$ cat config.mk
export PLATFORM = asap7
export DESIGN_NAME = i2s_receiver
export DESIGN_NICKNAME = d
export VERILOG_FILES = /design/src/rtl/i2s_pkg.sv /design/src/rtl/i2s_sync.sv /design/src/rtl/i2s_receiver.sv
export SDC_FILE = /design/constraint.sdc
export NUM_CORES = 1
export LEC_CHECK = 0
export ABC_CLOCK_PERIOD_IN_PS = 370
export BUFFER_PORTS_ARGS = -buffer_cell BUFx4_ASAP7_75t_R
export CAP_MARGIN = 15
export CORE_MARGIN = 1.5
export CORE_UTILIZATION = 45
export CORNER = TC
export CTS_BUF_LIST = BUFx16f_ASAP7_75t_R
export CTS_CLUSTER_DIAMETER = 20
export DETAILED_ROUTE_END_ITERATION = 8
export MAX_ROUTING_LAYER = M5
export PLACE_DENSITY = 0.67
export SLEW_MARGIN = 20
export SYNTH_ARGS = -nofsm -noshare
export SYNTH_HDL_FRONTEND = slang
export SYNTH_SLANG_ARGS = --single-unit
$ cat constraint.sdc
# times in ps, capacitances in fF
create_clock -name clk_in -period 370 [get_ports clk_in]
set_input_delay 55.5 -clock clk_in [delete_from_list [all_inputs] [get_ports clk_in]]
set_output_delay 55.5 -clock clk_in [all_outputs]
set_load 2 [all_outputs]
$ cat src/rtl/i2s_pkg.sv
// Shared constants and receiver state type for the I2S receiver.
package i2s_pkg;

    parameter int unsigned SAMPLE_WIDTH_DEFAULT = 16;

    typedef enum logic [1:0] {
        StSeek,
        StLeft,
        StRight
    } i2s_state_e;

endpackage

$ cat src/rtl/i2s_sync.sv
// Two-flop synchronizer with a rising-edge detector on the synchronized level.
module i2s_sync (
    input  logic clk_in,
    input  logic reset_in,
    input  logic async_in,
    output logic sync_out,
    output logic rise_out
);

    logic [1:0] sync_q;
    logic       prev_q;

    always_ff @(posedge clk_in) begin
        if (reset_in) begin
            sync_q <= 2'b00;
            prev_q <= 1'b0;
        end else begin
            sync_q <= {sync_q[0], async_in};
            prev_q <= sync_q[1];
        end
    end

    assign sync_out = sync_q[1];
    assign rise_out = sync_q[1] & ~prev_q;

endmodule

$ cat src/rtl/i2s_receiver.sv
// Philips I2S receiver: deserializes left/right slots into a frame register with
// valid/ready handoff, sticky overrun and short-slot error flags.
module i2s_receiver
    import i2s_pkg::*;
#(
    parameter int unsigned SAMPLE_WIDTH = SAMPLE_WIDTH_DEFAULT
) (
    input  logic                    clk_in,
    input  logic                    reset_in,
    input  logic                    i2s_bclk_in,
    input  logic                    i2s_ws_in,
    input  logic                    i2s_d_in,
    output logic [SAMPLE_WIDTH-1:0] sample_l_out,
    output logic [SAMPLE_WIDTH-1:0] sample_r_out,
    output logic                    sample_valid_out,
    input  logic                    sample_ready_in,
    output logic                    overrun_out,
    output logic                    frame_err_out,
    input  logic                    status_clr_in
);

    localparam int unsigned CntW = $clog2(SAMPLE_WIDTH + 1);
    localparam logic [CntW-1:0] CntMax = CntW'(SAMPLE_WIDTH);

    logic bclk_sync;
    logic bit_evt;

    i2s_sync u_bclk_sync (
        .clk_in   (clk_in),
        .reset_in (reset_in),
        .async_in (i2s_bclk_in),
        .sync_out (bclk_sync),
        .rise_out (bit_evt)
    );

    // Same two-flop depth as the bclk path so ws/d line up with the detected edge.
    logic [1:0] ws_sync_q;
    logic [1:0] d_sync_q;
    logic       ws_s;
    logic       d_s;

    assign ws_s = ws_sync_q[1];
    assign d_s  = d_sync_q[1];

    i2s_state_e              state_q, state_d;
    logic [CntW-1:0]         cnt_q, cnt_d, cnt_in;
    logic [SAMPLE_WIDTH-1:0] shift_q, shift_d, shift_in;
    logic [SAMPLE_WIDTH-1:0] left_q, left_d;
    logic                    prev_ws_q, prev_ws_d;
    logic [SAMPLE_WIDTH-1:0] sample_l_q, sample_l_d;
    logic [SAMPLE_WIDTH-1:0] sample_r_q, sample_r_d;
    logic                    valid_q, valid_d;
    logic                    overrun_q, overrun_d;
    logic                    frame_err_q, frame_err_d;
    logic                    boundary;
    logic                    full;
    logic                    publish;
    logic                    frame_err_set;

    always_ff @(posedge clk_in) begin
        if (reset_in) begin
            ws_sync_q   <= 2'b00;
            d_sync_q    <= 2'b00;
            state_q     <= StSeek;
            cnt_q       <= '0;
            shift_q     <= '0;
            left_q      <= '0;
            prev_ws_q   <= 1'b0;
            sample_l_q  <= '0;
            sample_r_q  <= '0;
            valid_q     <= 1'b0;
            overrun_q   <= 1'b0;
            frame_err_q <= 1'b0;
        end else begin
            ws_sync_q   <= {ws_sync_q[0], i2s_ws_in};
            d_sync_q    <= {d_sync_q[0], i2s_d_in};
            state_q     <= state_d;
            cnt_q       <= cnt_d;
            shift_q     <= shift_d;
            left_q      <= left_d;
            prev_ws_q   <= prev_ws_d;
            sample_l_q  <= sample_l_d;
            sample_r_q  <= sample_r_d;
            valid_q     <= valid_d;
            overrun_q   <= overrun_d;
            frame_err_q <= frame_err_d;
        end
    end

    // Current bit folded into the slot; counter saturates so long slots keep the MSBs.
    always_comb begin
        shift_in = shift_q;
        cnt_in   = cnt_q;
        if (cnt_q < CntMax) begin
            shift_in = {shift_q[SAMPLE_WIDTH-2:0], d_s};
            cnt_in   = cnt_q + CntW'(1);
        end
    end

    assign boundary = bit_evt && (ws_s != prev_ws_q);
    assign full     = (cnt_in == CntMax);

    always_comb begin
        state_d       = state_q;
        cnt_d         = cnt_q;
        shift_d       = shift_q;
        left_d        = left_q;
        prev_ws_d     = prev_ws_q;
        publish       = 1'b0;
        frame_err_set = 1'b0;

        if (bit_evt) begin
            prev_ws_d = ws_s;
            unique case (state_q)
                StSeek: begin
                    if (boundary && !ws_s) begin
                        state_d = StLeft;
                        cnt_d   = '0;
                        shift_d = '0;
                    end
                end
                StLeft: begin
                    if (boundary) begin
                        cnt_d   = '0;
                        shift_d = '0;
                        if (full) begin
                            left_d  = shift_in;
                            state_d = StRight;
                        end else begin
                            frame_err_set = 1'b1;
                            state_d       = StSeek;
                        end
                    end else begin
                        cnt_d   = cnt_in;
                        shift_d = shift_in;
                    end
                end
                StRight: begin
                    if (boundary) begin
                        cnt_d   = '0;
                        shift_d = '0;
                        state_d = StLeft;
                        if (full) begin
                            publish = 1'b1;
                        end else begin
                            frame_err_set = 1'b1;
                        end
                    end else begin
                        cnt_d   = cnt_in;
                        shift_d = shift_in;
                    end
                end
                default: state_d = StSeek;
            endcase
        end
    end

    always_comb begin
        sample_l_d  = publish ? left_q : sample_l_q;
        sample_r_d  = publish ? shift_in : sample_r_q;
        valid_d     = publish | (valid_q & ~sample_ready_in);
        // Set terms are OR-ed after the clear so a coincident set wins.
        overrun_d   = (publish & valid_q & ~sample_ready_in) | (overrun_q & ~status_clr_in);
        frame_err_d = frame_err_set | (frame_err_q & ~status_clr_in);
    end

    assign sample_l_out     = sample_l_q;
    assign sample_r_out     = sample_r_q;
    assign sample_valid_out = valid_q;
    assign overrun_out      = overrun_q;
    assign frame_err_out    = frame_err_q;

endmodule

# After elaboration in Yosys (flattened, before gate mapping)
# Cells that the tools add are included.
dict set report op_classes {
  n_addsub 1
  mul 0
  div_mod_pow 0
  order_cmp 1
  n_eq_ne 7
  shifts 0
  mux 21
  bitwise 12
  reduce_logical 9
}
# cell n
set ops {}
lappend ops {{$mux W16} 3}
lappend ops {{$pmux W16 S2} 1}
lappend ops {{$mux W5} 3}
lappend ops {{$pmux W5 S2} 1}
lappend ops {{$mux W1} 8}
lappend ops {{$mux W2} 4}
lappend ops {{$reduce_and A4 Y1} 2}
lappend ops {{$and A1 B1 Y1} 6}
lappend ops {{$ne A2 B2 Y1 const B} 3}
lappend ops {{$pmux W2 S3} 1}
lappend ops {{$add A5 B1 Y5 const B} 1}
lappend ops {{$eq A5 B5 Y1 const B} 1}
lappend ops {{$lt A5 B5 Y1 const B} 1}
lappend ops {{$not A1 Y1} 3}
lappend ops {{$or A1 B1 Y1} 3}
lappend ops {{$reduce_and A3 Y1} 1}
lappend ops {{$eq A2 B1 Y1 const B} 1}
lappend ops {{$eq A2 B2 Y1 const B} 1}
lappend ops {{$logic_and A1 B1 Y1} 2}
lappend ops {{$logic_not A2 Y1} 1}
lappend ops {{$reduce_bool A2 Y1} 1}
lappend ops {{$reduce_or A2 Y1} 1}
lappend ops {{$logic_not A1 Y1} 1}
lappend ops {{$ne A1 B1 Y1} 1}
dict set report totals {
  register_bits 82
  latchBits 0
  ramBits 0
  romBits 0
  wordCells 65
  memories 0
}

# Logic depth before layout (Yosys ltp)
# Gate-level depths: netlist (run 1).
dict set report depth {
  ltp_word 10
  mapped_depth 8
  ltp_nobuf 4
}

# Cells and area by module
# A second synthesis (run 1) with hierarchy kept.
dict set report hier_totals {
  cells_unflattened 411
  hier_area_um2 52.940
}
# module instances cells_each area_each_um2 seq_area_each_um2
set modules_own_cells {}
lappend modules_own_cells {i2s_receiver 1 402 51.526 23.036}
lappend modules_own_cells {i2s_sync 1 9 1.414 0.875}

# Worst setup path before layout (run 1)
# Ideal clock, no wire load.
dict set report synth_timing {
  path_kind {reg2reg}
  from {reg cnt_q[0]}
  to {reg state_q[1]}
  t_arrival_ps 250.5
  t_required_ps 349.4
  slack_ps 99.0
  stages_incl_launch_ff 8
  path_cell_list {DFFHQNx1 -> INVx1 -> OR5x1 -> BUFx2 -> BUFx3 -> BUFx3 -> AND2x2 -> OAI21x1}
}
dict set report synth_between {
  elab_chain_cells 6
}
# element line
set synth_rtl {}
lappend synth_rtl {{start, declared} i2s_receiver.sv:46} ;# logic [CntW-1:0] cnt_q, cnt_d, cnt_in;
lappend synth_rtl {{start signal, assigned} i2s_receiver.sv:78} ;# cnt_q <= cnt_d;
lappend synth_rtl {{$add A5 B1 Y5 / $lt A5 B5 Y1 (equally long branches)} {i2s_receiver.sv:96, i2s_receiver.sv:94}}
lappend synth_rtl {{$mux W5 *} i2s_receiver.sv:94} ;# if (cnt_q < CntMax) begin
lappend synth_rtl {{$eq A5 B5 Y1 *} i2s_receiver.sv:101} ;# assign full = (cnt_in == CntMax);
lappend synth_rtl {{$mux W2 *} i2s_receiver.sv:126} ;# if (full) begin
lappend synth_rtl {{$mux W2 *} i2s_receiver.sv:123} ;# if (boundary) begin
lappend synth_rtl {{$pmux W2 S3 *} i2s_receiver.sv:114} ;# unique case (state_q)
lappend synth_rtl {{end signal, assigned} i2s_receiver.sv:64} ;# state_q <= StSeek;
lappend synth_rtl {{end signal, assigned} i2s_receiver.sv:77} ;# state_q <= state_d;
lappend synth_rtl {{end, declared} i2s_receiver.sv:45} ;# i2s_state_e state_q, state_d;
# Mark *: on every way between the ends. The rest lies on a longest branch, timed or not. The select of a mux whose other input is x is not followed.
# A chain may end at the register's enable or synchronous reset.

# Final worst setup path (run 1)
dict set report layout_timing {
  from {reg ws_sync_q[1]}
  to {reg sample_l_q[10] (netlist: sample_l_out[10])}
}
dict set report layout_between {
  elab_chain_cells 5
}
# element line
set layout_rtl {}
lappend layout_rtl {{start, declared} i2s_receiver.sv:37} ;# logic [1:0] ws_sync_q;
lappend layout_rtl {{start signal, assigned} i2s_receiver.sv:75} ;# ws_sync_q <= {ws_sync_q[0], i2s_ws_in};
lappend layout_rtl {{$ne A1 B1 Y1} i2s_receiver.sv:100} ;# assign boundary = bit_evt && (ws_s != prev_ws_q);
lappend layout_rtl {{$logic_and A1 B1 Y1} i2s_receiver.sv:100}
lappend layout_rtl {{$mux W1} i2s_receiver.sv:139} ;# if (boundary) begin
lappend layout_rtl {{$mux W1} i2s_receiver.sv:114}
lappend layout_rtl {{$mux W1} i2s_receiver.sv:112} ;# if (bit_evt) begin
lappend layout_rtl {{end signal, assigned} i2s_receiver.sv:82} ;# sample_l_q <= sample_l_d;
lappend layout_rtl {{end, declared} i2s_receiver.sv:50} ;# logic [SAMPLE_WIDTH-1:0] sample_l_q, sample_l_d;
# Every way passes these cells.

==> flow_metrics.env, run 1 <==
export IMPL_status="complete, no violations"
export IMPL_die_h_um=15.0
export IMPL_yosys_top_cells_area="DFFHQNx1 (37%), AO211x2 (13%), OA21x2 (5.3%)"
export IMPL_required_ps=397
export IMPL_cts_sinks=82
export IMPL_p_clk_share_pct=49.4
export IMPL_p_int_mw=0.442
export IMPL_rsz0062_at_grt="false"
export IMPL_ctsHoldBuffers=0
export IMPL_nets=483
export IMPL_fp_dieW_um=15.0
export IMPL_fin_ws_ps=46.4
export IMPL_drc=0
export IMPL_yosysMostFrequentCell="DFFHQNx1"
export IMPL_yosysTopAreaCellShare_pct=36.8
export IMPL_n_fill_cell=697
export IMPL_maxCapViolCount=0
export IMPL_root_buffer="BUFx16f"
export IMPL_synthFlopType="DFFHQNx1"
export IMPL_initial_utilization_pct=45.6
export IMPL_power_switching_mw=0.117
export IMPL_fin_crit_sh_pct=87.5
export IMPL_grt_max_degree=50
export IMPL_multi_input_area_um2=34.0
export IMPL_synth_cell_types=32
export IMPL_fin_crit_ps=324
export IMPL_seqPwrFrac_pct=48.0
export IMPL_path_clk_slew_ps=11
export IMPL_cp_max_fo=21
export IMPL_tightestPinTransition_ps=159
export IMPL_rows=44
export IMPL_finClkSkew_ps=3.18
export IMPL_seqCellArea_um2=23.9
export IMPL_fmax_mhz=3090
export IMPL_avgSynthCellArea_um2=0.142
export IMPL_core_um2=142
export IMPL_critPathArrivalTime_ps=351
export IMPL_clock_latency_ps=47
export IMPL_synth_cells=459
export IMPL_pre_cts_ws_ps=49.9
export IMPL_dp_cells=553
export IMPL_p_leak_nw=68.8
export IMPL_cts_tree="done"
export IMPL_numCtsBuffers=9
export IMPL_wl_per_cell_um=1.83
export IMPL_ys_warnings_count=1
export IMPL_hold_path_class="in -> reg"
export IMPL_grt_overflow=0
export IMPL_via_count=3892
export IMPL_cts_resized=0
export IMPL_pwr_density_cell_nw_per_um2=7760
export IMPL_worstRegToRegCells=5
export IMPL_synthesis_area_um2=65.0
export IMPL_p_comb_share_pct=2.6
export IMPL_instances_no_fill=569
export IMPL_synthArstFlopShare_pct=0
export IMPL_firstDrtPassIters=2
export IMPL_die_area_um2=225
export IMPL_hold_viol_final=0
export IMPL_syn_nets=466
export IMPL_peakVddDrop_v=0.00264
export IMPL_synth_commonest_cells="DFFHQNx1 (82), INVx1 (65), NOR2x1 (39)"
export IMPL_diodes=0
export IMPL_tns_ps=0
export IMPL_ant_nets=0
export IMPL_drtIter0Drc=96
export IMPL_grt_pass1_wl_um=1760
export IMPL_synth_seq_area_share_pct=36.8
export IMPL_clockBufferDepth=2
export IMPL_synth_area_leader_cell="DFFHQNx1"
export IMPL_port_buffers=41
export IMPL_ios=42
export IMPL_postPlaceCellArea_um2=68.7
export IMPL_path_class="reg -> reg"
export IMPL_routabilityCongestion=0.544
export IMPL_h_tree_depth=3
export IMPL_vias_per_cell=6.84
export IMPL_postCtsSetupRepairBufs=0
export IMPL_syn2layout_area_growth_pct=10.8
export IMPL_cp_start_kind="flip-flop"
export IMPL_hpwlAfterDp_um=738
export IMPL_design_area_um2=72.0
export IMPL_p_total_mw=0.559
export IMPL_wl_um=1040
export IMPL_synth_seq_cells=82
export IMPL_drv_slew=0
export IMPL_hold_depth=2
export IMPL_finalSetupViolCount=0
export IMPL_drive_above_1_share_pct=36.6
export IMPL_track_usage_pct=7.74
export IMPL_grt_pass1_vias=3659
export IMPL_critPathCaptureType="flip-flop"
export IMPL_switching_share_pct=21.0
export IMPL_relSlewSlack_pct=50.2
-- cell type report --
cell class                 count  share of cell area (%)
inverter                      66                    4.05
clock buffer                   9                    4.01
clock inverter                 7                   0.527
timing repair buffer          53                    7.35
tap                           88                    3.56
sequential                    82                    33.2
multi-input combinational    264                    47.3
-- cell families after synthesis --
| family | after synthesis | share of synthesized area (%) |
|---|---|---|
| flops | 82 | 36.8 |
| xor+xnor | 2 | 0.516 |
| buf+inv | 113 | 10.8 |
| compound gates | 139 | 34.2 |
| simple gates | 123 | 17.6 |
-- metal layers --
layer | routed length (µm) | part of all wire, % | GRT usage, % | vias up
M7 | 0 | 0 | - | -
M6 | 0 | 0 | - | 0
M5 | 39 | 3.7 | 2.69 | 0
M4 | 54 | 5.2 | 1.72 | 39
M3 | 498 | 48 | 11.1 | 114
M2 | 450 | 43 | 13.6 | 2109
M1 | - | - | - | 1630
-- worst max-delay path, stage by stage, from the launching register on --
cell and delay, ps:
DFFHQNx1 77, XNOR2x1 41, OR5x1 58, BUFx3 42, AO21x2 55, AOI221x1 23
-- sequential cells by signal (all words and copies together), names as in the netlist --
name,count
d_sync_q,2
overrun_out,1
ws_sync_q,2
frame_err_out,1
left_q,16
cnt_q,5
prev_ws_q,1
u_bclk_sync.sync_q,2
state_q,2
u_bclk_sync.prev_q,1
sample_valid_out,1
sample_r_out,16
sample_l_out,16
shift_q,16
-- path summary, 6_finish.rpt --
path / to / startpoint / slack (ps)
worst max-delay path: sample_l_out[10] / ws_sync_q[1] / 46
worst max register to register: sample_l_out[10] / ws_sync_q[1] / 46
worst min register to register: d_sync_q[1] / d_sync_q[0] / 47
worst min-delay path: d_sync_q[0] / i2s_d_in / 36
-- power by group through the flow --
stage / Sequential, mW / Combinational [mW] / Clock [mW]
final: 0.268 / 0.0147 / 0.276
after global routing: 0.268 / 0.0155 / 0.287
after CTS: 0.268 / 0.0149 / 0.279
after detailed placement: 0.274 / 0.0149 / 0
after global placement: 0.274 / 0.0147 / 0
after floorplan: 0.274 / 0.0133 / 0
-- placed cells by master (no fill, tap or decap), types with 7 or more instances in the layout --
| cell type | count |
|---|---|
| NOR2x1 | 39 |
| DFFHQNx1 | 81 |
| BUFx4 | 41 |
| BUFx16f | 9 |
| AND4x1 | 19 |
| AO211x2 | 36 |
| OA21x2 | 34 |
| NAND2x1 | 19 |
| OA211x2 | 20 |
| AOI21x1 | 7 |
| AND3x1 | 18 |
| AOI211x1 | 17 |
| INVx1 | 67 |
| AOI221x1 | 12 |
| BUFx3 | 11 |
-- stage by stage --
step / utilization, % / hold slack [ps]
after floorplan: - / 48.9
final: 50.6 / 35.7
after global placement: 48.3 / 49.0
after detailed placement: 48.3 / 49.5
after CTS: 50.6 / 32.9
after global routing: 50.6 / 33.7
No activity file was read; power rests on OpenSTA's default activity.
==> run 2: changes to the inputs <==
CORE_MARGIN = not set   (was 1.5)
PLACE_DENSITY = 0.77   (was 0.67)
SYNTH_HIERARCHICAL = 1   (was not set)
SYNTH_MINIMUM_KEEP_SIZE = 0   (was not set)
==> run 2 against run 1 <==
Compared with the run above: first-iteration DRC count grew 26%; count of clock-buffer cells in the layout increased by 1; critical path type unchanged; synthesized cell count down 10%; final cell count down 7.9%.
==> flow_metrics.env, run 2 <==
export IMPL_status="complete, no violations"
export IMPL_vias_per_cell=6.54
export IMPL_final_common_cell="DFFHQNx1"
export IMPL_die_area_um2=165
export IMPL_cts_resized=0
export IMPL_ff2ff_setup_slack_ps=52
export IMPL_grt_pass1_wl_um=1460
export IMPL_n_fill_cell=538
export IMPL_pre_cts_ws_ps=61.6
export IMPL_yosys_top_cells_area="DFFHQNx1 (45%), OA211x2 (7.3%), NAND2x1 (6.3%)"
export IMPL_critPathCaptureType="flip-flop"
export IMPL_core_um2=114
export IMPL_syn2layout_area_growth_pct=15.3
export IMPL_hold_path_class="in -> reg"
export IMPL_critPathArrivalTime_ps=359
export IMPL_path_class="reg -> reg"
export IMPL_ant_nets=0
export IMPL_finClkSkew_ps=4.12
export IMPL_diodes=0
export IMPL_synthesis_area_um2=52.9
export IMPL_maxCapViolCount=0
export IMPL_dp_cells=508
export IMPL_drc=0
export IMPL_grt_pass1_vias=3141
export IMPL_tightestPinTransition_ps=177
export IMPL_cp_start_kind="flip-flop"
export IMPL_ios=42
export IMPL_fp_dieW_um=12.8
export IMPL_cts_tree="done"
export IMPL_grt_overflow=0
export IMPL_numCtsBuffers=9
export IMPL_ctsHoldBuffers=0
export IMPL_via_count=3428
export IMPL_fin_ws_ps=52.0
export IMPL_initial_utilization_pct=46.6
export IMPL_synth_seq_cells=82
export IMPL_required_ps=411
export IMPL_rsz0062_at_grt="false"
export IMPL_worstRegToRegCells=6
export IMPL_cts_sinks=82
export IMPL_synth_area_leader_cell="DFFHQNx1"
export IMPL_final_cell_mix="DFFHQNx1 (82), INVx1 (61), BUFx4 (41), NAND2x1 (38), AND3x1 (35)"
export IMPL_p_leak_nw=67.0
export IMPL_syn_nets=418
export IMPL_hpwlAfterDp_um=598
export IMPL_instances_no_fill=524
export IMPL_h_tree_depth=3
export IMPL_holdWs_ps=35.2
export IMPL_drive_above_1_share_pct=38.1
export IMPL_wl_um=877
export IMPL_path_clk_slew_ps=12
export IMPL_finalSetupViolCount=0
export IMPL_fmax_mhz=3140
export IMPL_pwr_density_cell_nw_per_um2=9650
export IMPL_port_buffers=41
export IMPL_ys_warnings_count=33
export IMPL_synth_cell_types=25
export IMPL_grt_max_degree=34
export IMPL_wl_per_cell_um=1.67
export IMPL_track_usage_pct=8.77
export IMPL_nets=448
export IMPL_routabilityCongestion=0.581
export IMPL_synthFlopType="DFFHQNx1"
export IMPL_synthArstFlopShare_pct=0
export IMPL_grtUsagem3_pct=12.9
export IMPL_fin_crit_ps=318
export IMPL_gr_max_usage_layer="M2"
export IMPL_synth_cells=411
export IMPL_seqCellArea_um2=23.9
export IMPL_hold_viol_final=0
export IMPL_firstDrtPassIters=4
export IMPL_drv_slew=0
export IMPL_clock_latency_ps=48
export IMPL_peakVddDrop_v=0.00485
export IMPL_rows=39
export IMPL_root_buffer="BUFx16f"
export IMPL_drtIter0Drc=121
export IMPL_hold_depth=2
export IMPL_die_h_um=12.8
export IMPL_clockBufferDepth=2
export IMPL_grt_use_m2_pct=15.3
export IMPL_grtUsagem4_pct=1.67
export IMPL_postCtsSetupRepairBufs=0
export IMPL_relSlewSlack_pct=44.7
export IMPL_fin_crit_sh_pct=85.9
export IMPL_avgSynthCellArea_um2=0.129
export IMPL_multi_input_area_um2=23.5
export IMPL_synth_seq_area_share_pct=45.2
export IMPL_yosysTopAreaCellShare_pct=45.2
export IMPL_tns_ps=0
export IMPL_cp_max_fo=25
export IMPL_yosysMostFrequentCell="DFFHQNx1"
export IMPL_synth_commonest_cells="DFFHQNx1 (82), INVx1 (60), NAND2x1 (38)"
[run 2: cell count changes in the layout (fill, tap and decap cells not counted), sizes merged, moves of 17 or more]
cell | previous run | this run
AND3 | 18 | 35
NAND2 | 20 | 38
AO211 | 36 | 0
AOI211 | 17 | 0
AO21 | 7 | 36
[run 2: kinds of logic after synthesis]
| logic type | share of synthesized area [%] |
|---|---|
| flip-flops | 45.2 |
| XOR/XNOR | 2.45 |
| AND/OR/NAND/NOR | 23.3 |
| AO/OA/AOI/OAI | 18.6 |
| buffers and inverters | 10.5 |
[run 2: layout make-up]
type / instances / share of cell area (%)
clock buffers: 10 / 5.25
clock inverters: 6 / 0.764
inverters: 62 / 4.59
multi-input cells: 238 / 38.5
flip-flops and latches: 82 / 39.2
well taps: 78 / 3.73
repair buffers: 48 / 8.05
[run 2: final timing paths]
check,startpoint,endpoint
worst max register to register,ws_sync_q[1],sample_r_out[10]
worst min register to register,d_sync_q[0],d_sync_q[1]
worst min-delay path,i2s_bclk_in,u_bclk_sync/sync_q[0]
worst max-delay path,ws_sync_q[1],sample_r_out[10]
[run 2: metrics by stage]
| step | utilization [%] | instance area (µm²) | power, mW |
|---|---|---|---|
| 4_1_cts | 53.7 | 61.0 | 0.592 |
| 6_report | 53.7 | 61.0 | 0.589 |
| 3_5_place_dp | 50.4 | 57.4 | 0.291 |
| 2_1_floorplan | - | 52.9 | 0.288 |
| 3_3_place_gp | 50.4 | 57.4 | 0.291 |
| 5_1_grt | 53.7 | 61.0 | 0.602 |
[run 2: critical path, stage by stage, from the launching register on]
cell,delay (ps)
DFFHQNx1,79
XNOR2x1,34
OR4x1,45
AO21x2,56
BUFx3,42
AND3x1,21
AO21x2,26
[run 2: power breakdown]
group	internal [mW]	leakage (nW)	switching, mW
clock	0.192	5.63	0.113
sequential	0.267	18.0	0.00202
combinational	0.00592	43.4	0.00912
total	0.465	67.0	0.124
[run 2: layer usage]
layer / share of wire (%) / up-vias / wire, µm
M6: 0 / 0 / 0
M7: 0 / - / 0
M2: 42 / 1841 / 366
M5: 3.9 / 0 / 34
M4: 6.0 / 44 / 53
M1: - / 1402 / -
M3: 48 / 141 / 423
